File: config.mk
export PLATFORM = asap7
export DESIGN_NAME = if_id_stage_flat
export DESIGN_NICKNAME = d
export VERILOG_FILES = /design/src/rtl/riscv_pkg.sv /design/src/rtl/if_id_stage_if.sv /design/src/rtl/imm_src_decoder.sv /design/src/rtl/if_id_stage.sv /design/src/flat_wrapper.sv
export SDC_FILE = /design/constraint.sdc
export NUM_CORES = 1
export LEC_CHECK = 0
export CELL_PAD_IN_SITES_DETAIL_PLACEMENT = 0
export CELL_PAD_IN_SITES_GLOBAL_PLACEMENT = 1
export CORE_MARGIN = 2
export CORE_UTILIZATION = 35
export CORNER = TC
export CTS_CLUSTER_SIZE = 8
export DETAILED_ROUTE_END_ITERATION = 8
export DONT_BUFFER_PORTS = 1
export PLACE_DENSITY = 0.69
export SLEW_MARGIN = 20
export SYNTH_ARGS = -nofsm -noshare
export SYNTH_HDL_FRONTEND = slang
export SYNTH_SLANG_ARGS = --single-unit
File: constraint.sdc
# times in ps, capacitances in fF
create_clock -name clk -period 270 [get_ports clk]
set_input_delay 27 -clock clk [delete_from_list [all_inputs] [get_ports clk]]
set_output_delay 27 -clock clk [all_outputs]
set_load 0.5 [all_outputs]
File: src/rtl/riscv_pkg.sv
// Shared RISC-V front-end types: immediate-format selects, base opcodes and
// the fetch FSM state encoding.
package riscv_pkg;

  typedef enum logic [2:0] {
    IMM_I = 3'b000,
    IMM_S = 3'b001,
    IMM_U = 3'b010,
    IMM_B = 3'b101,
    IMM_J = 3'b110
  } immsrc_t;

  localparam logic [6:0] OPC_LOAD   = 7'b0000011;
  localparam logic [6:0] OPC_OPIMM  = 7'b0010011;
  localparam logic [6:0] OPC_JALR   = 7'b1100111;
  localparam logic [6:0] OPC_STORE  = 7'b0100011;
  localparam logic [6:0] OPC_LUI    = 7'b0110111;
  localparam logic [6:0] OPC_AUIPC  = 7'b0010111;
  localparam logic [6:0] OPC_BRANCH = 7'b1100011;
  localparam logic [6:0] OPC_JAL    = 7'b1101111;
  localparam logic [6:0] OPC_OP     = 7'b0110011;

  localparam logic [31:0] NOP = 32'h0000_0013;

  typedef enum logic [1:0] {
    S_FETCH = 2'd0,
    S_WAIT  = 2'd1,
    S_DROP  = 2'd2,
    S_HOLD  = 2'd3
  } fe_state_t;

endpackage

File: src/rtl/if_id_stage_if.sv
// Instruction-memory bus and IF/ID slot bus. master = the producing side
// (fetch stage drives requests and the slot), slave = memory / consumer.
interface imem_if #(parameter int XLEN = 32);
  logic            imem_req_valid;
  logic            imem_req_ready;
  logic [XLEN-1:0] imem_req_addr;
  logic            imem_rsp_valid;
  logic [XLEN-1:0] imem_rsp_data;

  modport master (output imem_req_valid, imem_req_addr,
                  input  imem_req_ready, imem_rsp_valid, imem_rsp_data);
  modport slave  (input  imem_req_valid, imem_req_addr,
                  output imem_req_ready, imem_rsp_valid, imem_rsp_data);
endinterface

interface id_if import riscv_pkg::*; #(parameter int XLEN = 32);
  logic            id_valid;
  logic            id_ready;
  logic [XLEN-1:0] id_pc;
  logic [XLEN-1:0] id_instr;
  logic [XLEN-8:0] id_imm;
  immsrc_t         id_immsrc;
  logic            id_illegal;

  modport master (output id_valid, id_pc, id_instr, id_imm, id_immsrc, id_illegal,
                  input  id_ready);
  modport slave  (input  id_valid, id_pc, id_instr, id_imm, id_immsrc, id_illegal,
                  output id_ready);
endinterface

File: src/rtl/imm_src_decoder.sv
// Opcode -> immediate format select. R-type has no immediate but is legal;
// anything unrecognised falls back to IMM_I and raises illegal.
module imm_src_decoder
  import riscv_pkg::*;
(
  input  logic [6:0] opcode,
  output immsrc_t    immsrc,
  output logic       illegal
);

  always_comb begin
    immsrc  = IMM_I;
    illegal = 1'b0;
    case (opcode)
      OPC_LOAD, OPC_OPIMM, OPC_JALR, OPC_OP: immsrc = IMM_I;
      OPC_STORE:                             immsrc = IMM_S;
      OPC_LUI, OPC_AUIPC:                    immsrc = IMM_U;
      OPC_BRANCH:                            immsrc = IMM_B;
      OPC_JAL:                               immsrc = IMM_J;
      default:                               illegal = 1'b1;
    endcase
  end

endmodule

File: src/rtl/if_id_stage.sv
// Fetch/decode front-end: one outstanding imem request, registered IF/ID slot,
// opcode decode registered alongside the instruction word.
module if_id_stage
  import riscv_pkg::*;
#(
  parameter int              XLEN     = 32,
  parameter logic [XLEN-1:0] RESET_PC = '0
) (
  input  logic            clk,
  input  logic            rst_n,
  imem_if.master          imem,
  input  logic            redirect_valid,
  input  logic [XLEN-1:0] redirect_pc,
  id_if.master            id
);

  fe_state_t       state;
  logic [XLEN-1:0] pc;
  logic [XLEN-1:0] redirect_tgt;
  logic            id_valid_q;
  logic [XLEN-1:0] id_pc_q;
  logic [XLEN-1:0] id_instr_q;
  immsrc_t         id_immsrc_q;
  logic            id_illegal_q;
  immsrc_t         dec_immsrc;
  logic            dec_illegal;

  imm_src_decoder u_dec (
    .opcode  (imem.imem_rsp_data[6:0]),
    .immsrc  (dec_immsrc),
    .illegal (dec_illegal)
  );

  assign redirect_tgt = redirect_pc & ~(XLEN'(3));

  // A redirect suppresses the request in the same cycle so the new PC is used.
  assign imem.imem_req_valid = (state == S_FETCH) && !redirect_valid;
  assign imem.imem_req_addr  = pc;

  assign id.id_valid   = id_valid_q;
  assign id.id_pc      = id_pc_q;
  assign id.id_instr   = id_instr_q;
  assign id.id_imm     = id_instr_q[XLEN-1:7];
  assign id.id_immsrc  = id_immsrc_q;
  assign id.id_illegal = id_illegal_q;

  always_ff @(posedge clk or negedge rst_n) begin
    if (!rst_n) begin
      state        <= S_FETCH;
      pc           <= RESET_PC;
      id_valid_q   <= 1'b0;
      id_pc_q      <= '0;
      id_instr_q   <= NOP;
      id_immsrc_q  <= IMM_I;
      id_illegal_q <= 1'b0;
    end else if (redirect_valid) begin
      pc         <= redirect_tgt;
      id_valid_q <= 1'b0;
      // An in-flight request must still be drained; its word is stale.
      if ((state == S_WAIT || state == S_DROP) && !imem.imem_rsp_valid)
        state <= S_DROP;
      else
        state <= S_FETCH;
    end else begin
      case (state)
        S_FETCH: if (imem.imem_req_ready) state <= S_WAIT;
        S_WAIT: begin
          if (imem.imem_rsp_valid) begin
            id_valid_q   <= 1'b1;
            id_pc_q      <= pc;
            id_instr_q   <= imem.imem_rsp_data;
            id_immsrc_q  <= dec_immsrc;
            id_illegal_q <= dec_illegal;
            pc           <= pc + XLEN'(4);
            state        <= S_HOLD;
          end
        end
        S_DROP: if (imem.imem_rsp_valid) state <= S_FETCH;
        S_HOLD: begin
          if (id.id_ready) begin
            id_valid_q <= 1'b0;
            state      <= S_FETCH;
          end
        end
        default: state <= S_FETCH;
      endcase
    end
  end

endmodule

File: src/flat_wrapper.sv
// flat-port wrapper written by rule: the top's interface ports become plain ports
module if_id_stage_flat import riscv_pkg::*;
#(
  parameter int              XLEN     = 32,
  parameter logic [XLEN-1:0] RESET_PC = '0
)
  (clk, rst_n, redirect_valid, redirect_pc, imem_imem_req_valid, imem_imem_req_addr, imem_imem_req_ready, imem_imem_rsp_valid, imem_imem_rsp_data, id_id_valid, id_id_pc, id_id_instr, id_id_imm, id_id_immsrc, id_id_illegal, id_id_ready);
  imem_if #(.XLEN(XLEN)) imem_i ();
  id_if #(.XLEN(XLEN)) id_i ();
  input  logic clk;
  input  logic rst_n;
  input  logic redirect_valid;
  input  logic [XLEN-1:0] redirect_pc;
  output wire logic [$bits(imem_i.imem_req_valid)-1:0] imem_imem_req_valid;
  output wire logic [$bits(imem_i.imem_req_addr)-1:0] imem_imem_req_addr;
  input wire logic [$bits(imem_i.imem_req_ready)-1:0] imem_imem_req_ready;
  input wire logic [$bits(imem_i.imem_rsp_valid)-1:0] imem_imem_rsp_valid;
  input wire logic [$bits(imem_i.imem_rsp_data)-1:0] imem_imem_rsp_data;
  output wire logic [$bits(id_i.id_valid)-1:0] id_id_valid;
  output wire logic [$bits(id_i.id_pc)-1:0] id_id_pc;
  output wire logic [$bits(id_i.id_instr)-1:0] id_id_instr;
  output wire logic [$bits(id_i.id_imm)-1:0] id_id_imm;
  output wire logic [$bits(id_i.id_immsrc)-1:0] id_id_immsrc;
  output wire logic [$bits(id_i.id_illegal)-1:0] id_id_illegal;
  input wire logic [$bits(id_i.id_ready)-1:0] id_id_ready;
  assign imem_imem_req_valid = imem_i.imem_req_valid;
  assign imem_imem_req_addr = imem_i.imem_req_addr;
  assign imem_i.imem_req_ready = imem_imem_req_ready;
  assign imem_i.imem_rsp_valid = imem_imem_rsp_valid;
  assign imem_i.imem_rsp_data = imem_imem_rsp_data;
  assign id_id_valid = id_i.id_valid;
  assign id_id_pc = id_i.id_pc;
  assign id_id_instr = id_i.id_instr;
  assign id_id_imm = id_i.id_imm;
  assign id_id_immsrc = id_i.id_immsrc;
  assign id_id_illegal = id_i.id_illegal;
  assign id_i.id_ready = id_id_ready;
  if_id_stage #(.XLEN(XLEN), .RESET_PC(RESET_PC)) u_core (.clk(clk), .rst_n(rst_n), .imem(imem_i), .redirect_valid(redirect_valid), .redirect_pc(redirect_pc), .id(id_i));
endmodule
==> metrics.log, run 1 <==
INFO  metric outcome = complete, but fails checks
INFO  metric failed_checks = setup timing
INFO  metric clockRootBuffer = BUFx4_ASAP7_75t_R
INFO  metric wl_m4 = 323 um
INFO  metric final.period_utilization = 1.06
INFO  metric worst_setup_path_end_kind = register
INFO  metric worstSetupPathType = reg -> reg
INFO  metric antenna_violating_nets_post_route = 0
INFO  metric multi_input_area = 29.5 sq um
INFO  metric peakVddDrop = 2.87 mV
INFO  metric yosysTopAreaCell = DFFASRHQNx1_ASAP7_75t_R
INFO  metric cp_data_arrival_time = 336 ps
INFO  metric worst_setup_hold_path_clk_slew = 31 ps
INFO  metric crit_slowest_cell = DFFASRHQNx1_ASAP7_75t_R
INFO  metric cellPowerDensity = 12600 mW/mm^2
INFO  metric synth.avg_cell_area = 0.136 sq um
INFO  metric cts-root-to-sink-buffers = 2
INFO  metric chipWidth = 18.8 um
INFO  metric worst-slew-pin-transition = 145 ps
INFO  metric clock_buffer_count_from_cts = 9
INFO  metric yosys_warnings = 1
INFO  metric ctsHtreeMaxLevel = 3
INFO  metric layout_cell_share_with_drive_strength_beyond_1 = 0.432
INFO  metric critical_path_cell_count = 6
INFO  metric area_growth_syn_to_layout = 32.0%
INFO  metric routed_wire_length_per_instance = 2.20 um
INFO  metric layout.area.seq = 37.5 sq um
INFO  metric first_iter_violations = 179
INFO  metric clkLatencyLatePin = 67 ps
INFO  metric timing_max_transition_violations_final = 0
INFO  metric grt_setup_unrepaired = true
INFO  metric timing.critical_path.from_type = register
INFO  metric highest_layer = M5
INFO  metric fin_nets = 933
INFO  metric num_antenna_cells = 0
INFO  metric cts_tree = built
INFO  metric yosys.cell_types.count = 32
INFO  metric final.hold.worst_slack = 1.81 ps
INFO  metric synth_seq_area_share = 0.493
INFO  metric reg2reg_depth = 6
INFO  metric synth-async-reset-ratio = 1.00
INFO  metric syn_area = 76.2 sq um
INFO  metric setup_viol_count_final = 23
INFO  metric routed-wl-m3 = 979 um
INFO  metric headroom_to_the_max_slew_limit = 0.548
INFO  metric hp-class = in -> reg
INFO  metric placement_rows = 54
INFO  metric max-cap-violations = 0
INFO  metric cts_num_sinks = 99
INFO  metric die_y = 18.8 um
INFO  metric cp_data_required_time = 321 ps
INFO  metric synth_top_area_frac = 0.493
INFO  metric period_minus_slack = 286 ps
INFO  metric critPathLaunch = u_core.imem.imem_req_addr[9]
INFO  metric ys_dominant_reg_cell = DFFASRHQNx1_ASAP7_75t_R
INFO  metric vias_per_cell = 6.47
INFO  metric track_usage = 0.0703
INFO  metric detail_route.wirelength = 2150 um
INFO  metric first_global_vias = 5592
INFO  metric post-route-util = 0.470
INFO  metric cells_taking_the_most_area_after_synthesis = DFFASRHQNx1_ASAP7_75t_R (49%), AO21x1_ASAP7_75t_R (6.8%), INVx1_ASAP7_75t_R (6.1%)
INFO  metric synth.most_common_cell = INVx1_ASAP7_75t_R
INFO  metric dr_total_vias = 6313
INFO  metric max_clock_freq = 3.50 GHz
INFO  metric critPathTopFamily = simple AND/OR/NAND/NOR gates
INFO  metric worst_hold_startpoint = redirect_valid
INFO  metric finalClockSkew = 5.36 ps
INFO  metric hold_violations = 0
INFO  metric initial_utilization = 0.356
INFO  metric finish.cell_count_without_fillers = 976
INFO  metric worst_slack = -15.6 ps
INFO  metric routedLengthm2 = 753 um
INFO  metric maximum_fanout_encountered_on_the_critical_timing_path = 11
INFO  metric place.detailed.hpwl = 1490 um
INFO  metric min_path_cells = 3
INFO  metric overflow = 0
INFO  metric die-area = 352 sq um
INFO  metric timing.critical_path.slowest_cell_delay = 65 ps
INFO  metric port_buffers = 0
INFO  metric grt_start_max_net_pins = 69
INFO  metric grt_first_pass_wirelength = 3110 um
INFO  metric synthCells = 562
INFO  metric critical_path.cell_chain = OR4x1, OR3x1, BUFx6f, OR5x1, XNOR2x1, AO21x2
INFO  metric synth.ff_latch_count = 99
INFO  metric leakagePower = 74.8 nW
INFO  metric r2r_start = u_core.imem.imem_req_addr[9]
INFO  metric total_drc_errors_in_the_routed_layout = 0
INFO  metric num-fill-cells = 1084
INFO  metric io_pins = 197
INFO  metric placement.setup.worst_slack = -12.4 ps
INFO  metric placedCellCount = 758
INFO  metric final_total_pwr = 0.00126 W
INFO  metric worstPathBufferInverterCount = 1
INFO  metric netlist_top_cells_count = INVx1_ASAP7_75t_R (107), DFFASRHQNx1_ASAP7_75t_R (99), AO21x1_ASAP7_75t_R (59)
INFO  metric design.core.area = 214 sq um
INFO  metric gpl.final_weighted_congestion = 0.549
INFO  metric drt_pass1_iterations = 4
[registers in the layout, indices dropped and copies added (netlist names)]
| name | cells |
|---|---|
| u_core.imem.imem_req_addr | 30 |
| u_core.id.id_immsrc | 3 |
| u_core.id.id_instr | 32 |
| u_core.id.id_illegal | 1 |
| u_core.id.id_valid | 1 |
| u_core.id.id_pc | 30 |
| u_core.state | 2 |
[routing by layer]
metal / vias to the layer above / track usage
M1: 2265 / -
M4: 107 / 0.0381
M2: 3433 / 0.156
M5: 0 / 0.0184
M3: 508 / 0.134
M6: 0 / 0
M7: - / 0
[power by group]
group	switching (W)	internal (W)
clock network	0.000152	0.0000944
logic	0.000214	0.000205
registers	0.0000417	0.000556
[logic make-up after synthesis]
kind of cell,after synthesis,share of synthesized area
buffers and inverters,166,0.119
other,2,0.00115
flip-flops,99,0.493
XOR/XNOR,19,0.0417
AND/OR/NAND/NOR,158,0.190
AO/OA/AOI/OAI,118,0.156
[stage by stage]
step / area (sq um) / setup TNS (ps)
floorplan: 80.6 / -121
global placement: 83.8 / -49.6
detailed placement: 83.8 / -86.4
CTS: 97.8 / -173
global route: 101 / -354
finish: 101 / -165
[placed cells by master (no fill, tap or decap), drive strengths merged, types with 8 or more instances in the layout]
cell,instances
BUF,259
OAI21,8
TIEHI,99
XNOR2,19
OR4,26
INV,112
AO21,60
OA21,38
AND3,13
AND2,53
DFFASRHQN,99
OR3,46
[worst paths after layout]
kind	end	slack, ps
min	u_core.id.id_illegal	2
max	u_core.imem.imem_req_addr[31]	-16
max reg2reg	u_core.imem.imem_req_addr[31]	-16
max in group asynchronous	u_core.state[0]	178
min reg2reg	u_core.id.id_illegal	70
min in group asynchronous	u_core.id.id_instr[9]	12
[cell type report]
type,instances,share of cell area
sequential,99,0.373
multi-input combinational,295,0.293
timing repair buffer,248,0.194
inverter,107,0.0467
tie,103,0.0448
tap,108,0.0313
clock buffer,11,0.0126
clock inverter,5,0.00435
[worst register-to-register path: cells and delay by family (launching register included)]
family / cells / stage delay, ps
compound gates: 1 / 23
flops: 1 / 65
xor+xnor: 1 / 14
buf+inv: 1 / 23
simple gates: 3 / 145
[what timing repair did]
item | in CTS | in global routing
endpoints found under the hold margin | 197 | 30
setup buffers | 7 | 2
pin swaps | 22 | 10
hold buffers | 157 | 36
cloned | 0 | 0
endpoints found under the setup margin | 22 | 43
Power figures use the tool's default switching activity.
==> inputs of run 2 (changes only) <==
--- a/config.mk
+++ b/config.mk
@@ -14,6 +14,7 @@
 export DETAILED_ROUTE_END_ITERATION = 8
 export DONT_BUFFER_PORTS = 1
 export PLACE_DENSITY = 0.69
+export SKIP_LAST_GASP = 1
 export SLEW_MARGIN = 20
 export SYNTH_ARGS = -nofsm -noshare
 export SYNTH_HDL_FRONTEND = slang
==> metrics.log, run 2 (same netlist as run 1, synthesis figures left out) <==
INFO  metric outcome = complete, but fails checks
INFO  metric failed_checks = setup timing
INFO  metric total_drc_errors_in_the_routed_layout = 0
INFO  metric most_crowded_layer_after_global_routing = M2
INFO  metric min_path_cells = 3
INFO  metric die_y = 18.8 um
INFO  metric design.core.area = 214 sq um
INFO  metric peakVddDrop = 2.87 mV
INFO  metric max_clock_freq = 3.48 GHz
INFO  metric worstReg2RegEnd = u_core.imem.imem_req_addr[31]
INFO  metric reg2reg_depth = 6
INFO  metric first_global_vias = 5592
INFO  metric dr_total_vias = 6321
INFO  metric port_buffers = 0
INFO  metric final.period_utilization = 1.06
INFO  metric final.setup.tns = -193 ps
INFO  metric worstSetupPathType = reg -> reg
INFO  metric largest_register_ffs = 32
INFO  metric grt_first_pass_wirelength = 3110 um
INFO  metric clockRootBuffer = BUFx4_ASAP7_75t_R
INFO  metric drt_pass1_iterations = 4
INFO  metric regToRegSetupSlack = -17 ps
INFO  metric cts-root-to-sink-buffers = 2
INFO  metric place.detailed.hpwl = 1490 um
INFO  metric clock_buffer_count_from_cts = 9
INFO  metric vias_per_cell = 6.48
INFO  metric gpl.final_weighted_congestion = 0.549
INFO  metric num-fill-cells = 1084
INFO  metric hp-class = in -> reg
INFO  metric max-cap-violations = 0
INFO  metric chipWidth = 18.8 um
INFO  metric layout_common_cells = BUFx2_ASAP7_75t_R (191), INVx1_ASAP7_75t_R (106), DFFASRHQNx1_ASAP7_75t_R (99), TIEHIx1_ASAP7_75t_R (99), AO21x1_ASAP7_75t_R (59)
INFO  metric r2r_start = u_core.imem.imem_req_addr[4]
INFO  metric grt_util_m2 = 0.156
INFO  metric initial_utilization = 0.356
INFO  metric worst_setup_hold_path_clk_slew = 31 ps
INFO  metric finish.cell_count_without_fillers = 976
INFO  metric worst_hold_startpoint = redirect_valid
INFO  metric ctsHtreeMaxLevel = 3
INFO  metric cts_num_sinks = 99
INFO  metric num_antenna_cells = 0
INFO  metric grt_start_max_net_pins = 69
INFO  metric worst-slew-pin-transition = 141 ps
INFO  metric maximum_fanout_encountered_on_the_critical_timing_path = 11
INFO  metric leakagePower = 74.8 nW
INFO  metric layout_cell_share_with_drive_strength_beyond_1 = 0.432
INFO  metric placedCellCount = 758
INFO  metric final_common_cell = BUFx2_ASAP7_75t_R
INFO  metric min_to = u_core.id.id_illegal
INFO  metric area_growth_syn_to_layout = 32.0%
INFO  metric io_pins = 197
INFO  metric cp_data_arrival_time = 337 ps
INFO  metric overflow = 0
INFO  metric worst_setup_path_end_kind = register
INFO  metric placement_rows = 54
INFO  metric layout.area.seq = 37.5 sq um
INFO  metric timing_max_transition_violations_final = 0
INFO  metric fin_nets = 933
INFO  metric period_minus_slack = 287 ps
INFO  metric cts_tree = built
INFO  metric setup_viol_count_final = 23
INFO  metric headroom_to_the_max_slew_limit = 0.561
INFO  metric timing.critical_path.from_type = register
INFO  metric hold_violations = 0
INFO  metric grt_util_m4 = 0.0381
INFO  metric worst_slack = -17.3 ps
INFO  metric clkLatencyLatePin = 67 ps
INFO  metric multi_input_area = 29.5 sq um
INFO  metric cellPowerDensity = 12600 mW/mm^2
INFO  metric die-area = 352 sq um
INFO  metric first_iter_violations = 180
INFO  metric finalClockSkew = 5.37 ps
INFO  metric grt_setup_unrepaired = true
INFO  metric global_route.usage.m3 = 0.134
INFO  metric routed_wire_length_per_instance = 2.20 um
INFO  metric cp_data_required_time = 320 ps
INFO  metric antenna_violating_nets_post_route = 0
INFO  metric track_usage = 0.0703
INFO  metric detail_route.wirelength = 2150 um
[run 2: cell counts in the layout (fill, tap and decap cells not counted)]
Identical to the previous run, type by type.
[run 2: worst max-delay path by stage]
stage	from	end	slack, ps	cells past startpoint
final	u_core.imem.imem_req_addr[4]	u_core.imem.imem_req_addr[31]	-17	6
after global routing	u_core.imem.imem_req_addr[4]	u_core.imem.imem_req_addr[31]	-23	6
after CTS	u_core.imem.imem_req_addr[9]	u_core.imem.imem_req_addr[31]	-15	6
after detailed placement	u_core.imem.imem_req_addr[6]	u_core.imem.imem_req_addr[31]	-12	6
after global placement	u_core.imem.imem_req_addr[8]	u_core.imem.imem_req_addr[31]	-10	6
after floorplan	u_core.imem.imem_req_addr[6]	u_core.imem.imem_req_addr[29]	-18	6
[run 2: repair_timing]
item                                    4_1_cts  5_1_grt
setup buffers                                 7        2
cloned                                        0        0
pin swaps                                    20       10
hold buffers                                157       36
endpoints found under the setup margin       22       43
hold endpoints to repair                    197       30
[run 2: metrics by stage]
step,power (W),setup slack (ps),area [sq um],hold WS (ps),util
floorplan,0.000940,-18.5,80.6,0.332,-
global placement,0.000966,-10.3,83.8,8.64,0.391
detailed placement,0.000970,-12.4,83.8,8.62,0.391
CTS,0.00126,-15.0,97.8,-38.2,0.457
global route,0.00132,-22.6,101,-2.25,0.470
finish,0.00126,-17.3,101,0.900,0.470
[run 2: cell type report]
cell class | count | area share
clock buffers | 11 | 0.0126
clock inverters | 5 | 0.00435
inverters | 107 | 0.0467
multi-input cells | 295 | 0.293
flip-flops and latches | 99 | 0.373
well taps | 108 | 0.0313
tie cells | 103 | 0.0448
repair buffers | 248 | 0.194
[run 2: where the power goes]
group          switching [W]  total, W  internal (W)
registers          0.0000416  0.000598      0.000556
logic               0.000214  0.000419      0.000205
clock network       0.000152  0.000246     0.0000944
[run 2: worst max-delay path, cell delays in order, from the launching register on]
cell and delay (ps):
DFFASRHQNx1_ASAP7_75t_R 67, OR4x1_ASAP7_75t_R 53, OR3x1_ASAP7_75t_R 37, BUFx6f_ASAP7_75t_R 23
OR5x1_ASAP7_75t_R 51, XNOR2x1_ASAP7_75t_R 14, AO21x2_ASAP7_75t_R 23
[run 2: layer usage]
metal  up-vias  wire, um
M4         113       328
M5           0        93
M7           -         0
M6           0         0
M1        2266         -
M3         523       976
M2        3419       750
==> inputs of run 3 (changes only) <==
--- a/config.mk
+++ b/config.mk
@@ -18,4 +18,6 @@
 export SLEW_MARGIN = 20
 export SYNTH_ARGS = -nofsm -noshare
 export SYNTH_HDL_FRONTEND = slang
+export SYNTH_HIERARCHICAL = 1
+export SYNTH_MINIMUM_KEEP_SIZE = 0
 export SYNTH_SLANG_ARGS = --single-unit
==> metrics.log, run 3 <==
INFO  metric place.detailed.hpwl = 1460 um
INFO  metric max_clock_freq = 3.51 GHz
INFO  metric finalClockSkew = 5.68 ps
INFO  metric final_total_pwr = 0.00130 W
INFO  metric cellPowerDensity = 12700 mW/mm^2
INFO  metric critical_path.cell_chain = OR5x1, OR5x1, BUFx6f, OR5x1, XNOR2x1, AO21x2
INFO  metric cts_tree = built
INFO  metric first_global_vias = 5751
INFO  metric cts-root-to-sink-buffers = 2
INFO  metric worst_setup_path_end_kind = register
INFO  metric cts_num_sinks = 99
INFO  metric area_growth_syn_to_layout = 31.9%
INFO  metric grt_start_max_net_pins = 57
INFO  metric crit_slowest_cell = DFFASRHQNx1_ASAP7_75t_R
INFO  metric initial_utilization = 0.359
INFO  metric design.core.area = 216 sq um
INFO  metric total_switching_power = 0.000423 W
INFO  metric ys_dominant_reg_cell = DFFASRHQNx1_ASAP7_75t_R
INFO  metric yosys_warnings = 34
INFO  metric overflow = 0
INFO  metric yosysTopAreaCell = DFFASRHQNx1_ASAP7_75t_R
INFO  metric yosys.cell_types.count = 35
INFO  metric leakagePower = 72.6 nW
INFO  metric synthCells = 571
INFO  metric worst-slew-pin-transition = 143 ps
INFO  metric placement_rows = 54
INFO  metric clockRootBuffer = BUFx4_ASAP7_75t_R
INFO  metric cells_taking_the_most_area_after_synthesis = DFFASRHQNx1_ASAP7_75t_R (49%), AO21x1_ASAP7_75t_R (6.9%), AND2x2_ASAP7_75t_R (6.4%)
INFO  metric max-cap-violations = 0
INFO  metric io_pins = 197
INFO  metric worst_setup_hold_path_clk_slew = 30 ps
INFO  metric critPathTopFamily = simple AND/OR/NAND/NOR gates
INFO  metric fin_nets = 933
INFO  metric synth_top_area_frac = 0.485
INFO  metric port_buffers = 0
INFO  metric outcome = complete, but fails checks
INFO  metric worst_slack = -15.0 ps
INFO  metric setup_viol_count_final = 44
INFO  metric synth.ff_latch_count = 99
INFO  metric final.period_utilization = 1.06
INFO  metric synth.most_common_cell = INVx1_ASAP7_75t_R
INFO  metric drt_pass1_iterations = 4
INFO  metric syn_area = 77.4 sq um
INFO  metric cellInternalPower = 0.000877 W
INFO  metric headroom_to_the_max_slew_limit = 0.552
INFO  metric num_antenna_cells = 0
INFO  metric clkLatencyLatePin = 68 ps
INFO  metric synth.avg_cell_area = 0.136 sq um
INFO  metric hp-class = in -> reg
INFO  metric clock_buffer_count_from_cts = 9
INFO  metric chipWidth = 18.9 um
INFO  metric routed_wire_length_per_instance = 2.14 um
INFO  metric ctsHtreeMaxLevel = 3
INFO  metric dr_total_vias = 6146
INFO  metric timing.critical_path.slowest_cell_delay = 69 ps
INFO  metric grt_setup_unrepaired = true
INFO  metric timing.critical_path.from_type = register
INFO  metric timing_max_transition_violations_final = 0
INFO  metric period_minus_slack = 285 ps
INFO  metric cp_common_cell = OR5x1_ASAP7_75t_R
INFO  metric seq_pwr_share = 0.456
INFO  metric final.setup.tns = -350 ps
INFO  metric layout_cell_share_with_drive_strength_beyond_1 = 0.439
INFO  metric netlist_top_cells_count = INVx1_ASAP7_75t_R (107), DFFASRHQNx1_ASAP7_75t_R (99), AO21x1_ASAP7_75t_R (61)
INFO  metric switching_share = 0.325
INFO  metric vias_per_cell = 6.30
INFO  metric power.combinational.fraction = 0.354
INFO  metric track_usage = 0.0680
INFO  metric grt_first_pass_wirelength = 3170 um
INFO  metric first_iter_violations = 157
INFO  metric hold_violations = 0
INFO  metric peakVddDrop = 2.91 mV
INFO  metric worstPathBufferInverterCount = 1
INFO  metric layout_common_cells = BUFx2_ASAP7_75t_R (181), INVx1_ASAP7_75t_R (107), DFFASRHQNx1_ASAP7_75t_R (99), TIEHIx1_ASAP7_75t_R (99), AO21x1_ASAP7_75t_R (61)
INFO  metric final_common_cell = BUFx2_ASAP7_75t_R
INFO  metric die-area = 356 sq um
INFO  metric maximum_fanout_encountered_on_the_critical_timing_path = 8
INFO  metric failed_checks = setup timing
INFO  metric clock_power_share = 0.190
INFO  metric cp_data_arrival_time = 337 ps
INFO  metric worstSetupPathType = reg -> reg
INFO  metric cp_data_required_time = 322 ps
INFO  metric detail_route.wirelength = 2080 um
INFO  metric gpl.final_weighted_congestion = 0.562
INFO  metric total_drc_errors_in_the_routed_layout = 0
INFO  metric num-fill-cells = 1067
INFO  metric synth-async-reset-ratio = 1.00
INFO  metric synth_seq_area_share = 0.485
INFO  metric die_y = 18.9 um
INFO  metric antenna_violating_nets_post_route = 0
INFO  metric largest_register_ffs = 32
## run 3: cell types whose count changed after synthesis, moves of 4 or more
cell,delta
NAND2x1_ASAP7_75t_R,+32
AND3x1_ASAP7_75t_R,-7
OR5x1_ASAP7_75t_R,+11
OR4x1_ASAP7_75t_R,-14
AND2x2_ASAP7_75t_R,+4
OR3x1_ASAP7_75t_R,-25
## run 3: metrics by stage
step	instance area, sq um	hold WS [ps]	instances	worst slack (ps)	util
2_1_floorplan	81.9	0.332	672	-33.7	-
3_3_place_gp	85.1	8.62	768	-16.7	0.395
3_5_place_dp	85.1	8.70	768	-20.9	0.395
4_1_cts	98.7	-23.8	945	-17.5	0.458
5_1_grt	102	0.167	976	-18.9	0.473
6_report	102	3.24	976	-15.0	0.473
## run 3: layout make-up
class / instances / area [sq um] / area share
Tie cell: 103 / 4.51 / 0.0441
Multi-Input combinational cell: 306 / 31.0 / 0.304
Clock inverter: 4 / 0.408 / 0.00400
Inverter: 108 / 4.74 / 0.0464
Clock buffer: 12 / 1.27 / 0.0124
Timing Repair Buffer: 236 / 19.5 / 0.191
Tap cell: 108 / 3.15 / 0.0309
Sequential cell: 99 / 37.5 / 0.368
## run 3: cell families after synthesis
group           Yosys count  share of synthesized area
compound gates          122                      0.159
buf+inv                 164                      0.115
xor+xnor                 19                     0.0407
simple gates            165                      0.199
other cells               2                    0.00113
flops                    99                      0.485
## run 3: layer usage
layer  global-route usage  up-vias  wire length [um]
M1                      -     2265                 -
M2                  0.142     3300               746
M3                  0.132      464               968
M4                 0.0333      117               258
M5                 0.0270        0               109
M6                      0        0                 0
M7                      0        -                 0
## run 3: worst paths after layout
| kind | start | to | slack, ps | cells after the start |
|---|---|---|---|---|
| max | u_core/imem.imem_req_addr[2] | u_core/imem.imem_req_addr[24] | -15 | 6 |
| min | id_id_ready | u_core/state[0] | 3 | 4 |
| max reg2reg | u_core/imem.imem_req_addr[2] | u_core/imem.imem_req_addr[24] | -15 | 6 |
| min reg2reg | u_core/id.id_pc[26] | u_core/id.id_pc[26] | 68 | 2 |
| max in group asynchronous | rst_n | u_core/imem.imem_req_addr[3] | 144 | 6 |
| min in group asynchronous | rst_n | u_core/id.id_pc[30] | 12 | 4 |
## run 3: repair_timing
action                     4_1_cts  5_1_grt
pin swaps                       10       12
setup endpoints to repair       16       55
hold buffers                   158       22
setup buffers                    3        6
cloned                           0        1
hold endpoints to repair       168       16
## run 3: worst min-delay path, delay by kind of cell
family | cells | cell delay [ps]
buffers and inverters | 2 | 33
AO/OA/AOI/OAI | 2 | 29
## run 3: power by group through the flow
| stage | combinational (W) | clock [W] | sequential, W |
|---|---|---|---|
| after detailed placement | 0.000393 | 0 | 0.000606 |
| after global placement | 0.000388 | 0 | 0.000605 |
| after CTS | 0.000450 | 0.000251 | 0.000594 |
| after floorplan | 0.000363 | 0 | 0.000604 |
| final | 0.000460 | 0.000246 | 0.000593 |
| after global routing | 0.000492 | 0.000263 | 0.000599 |
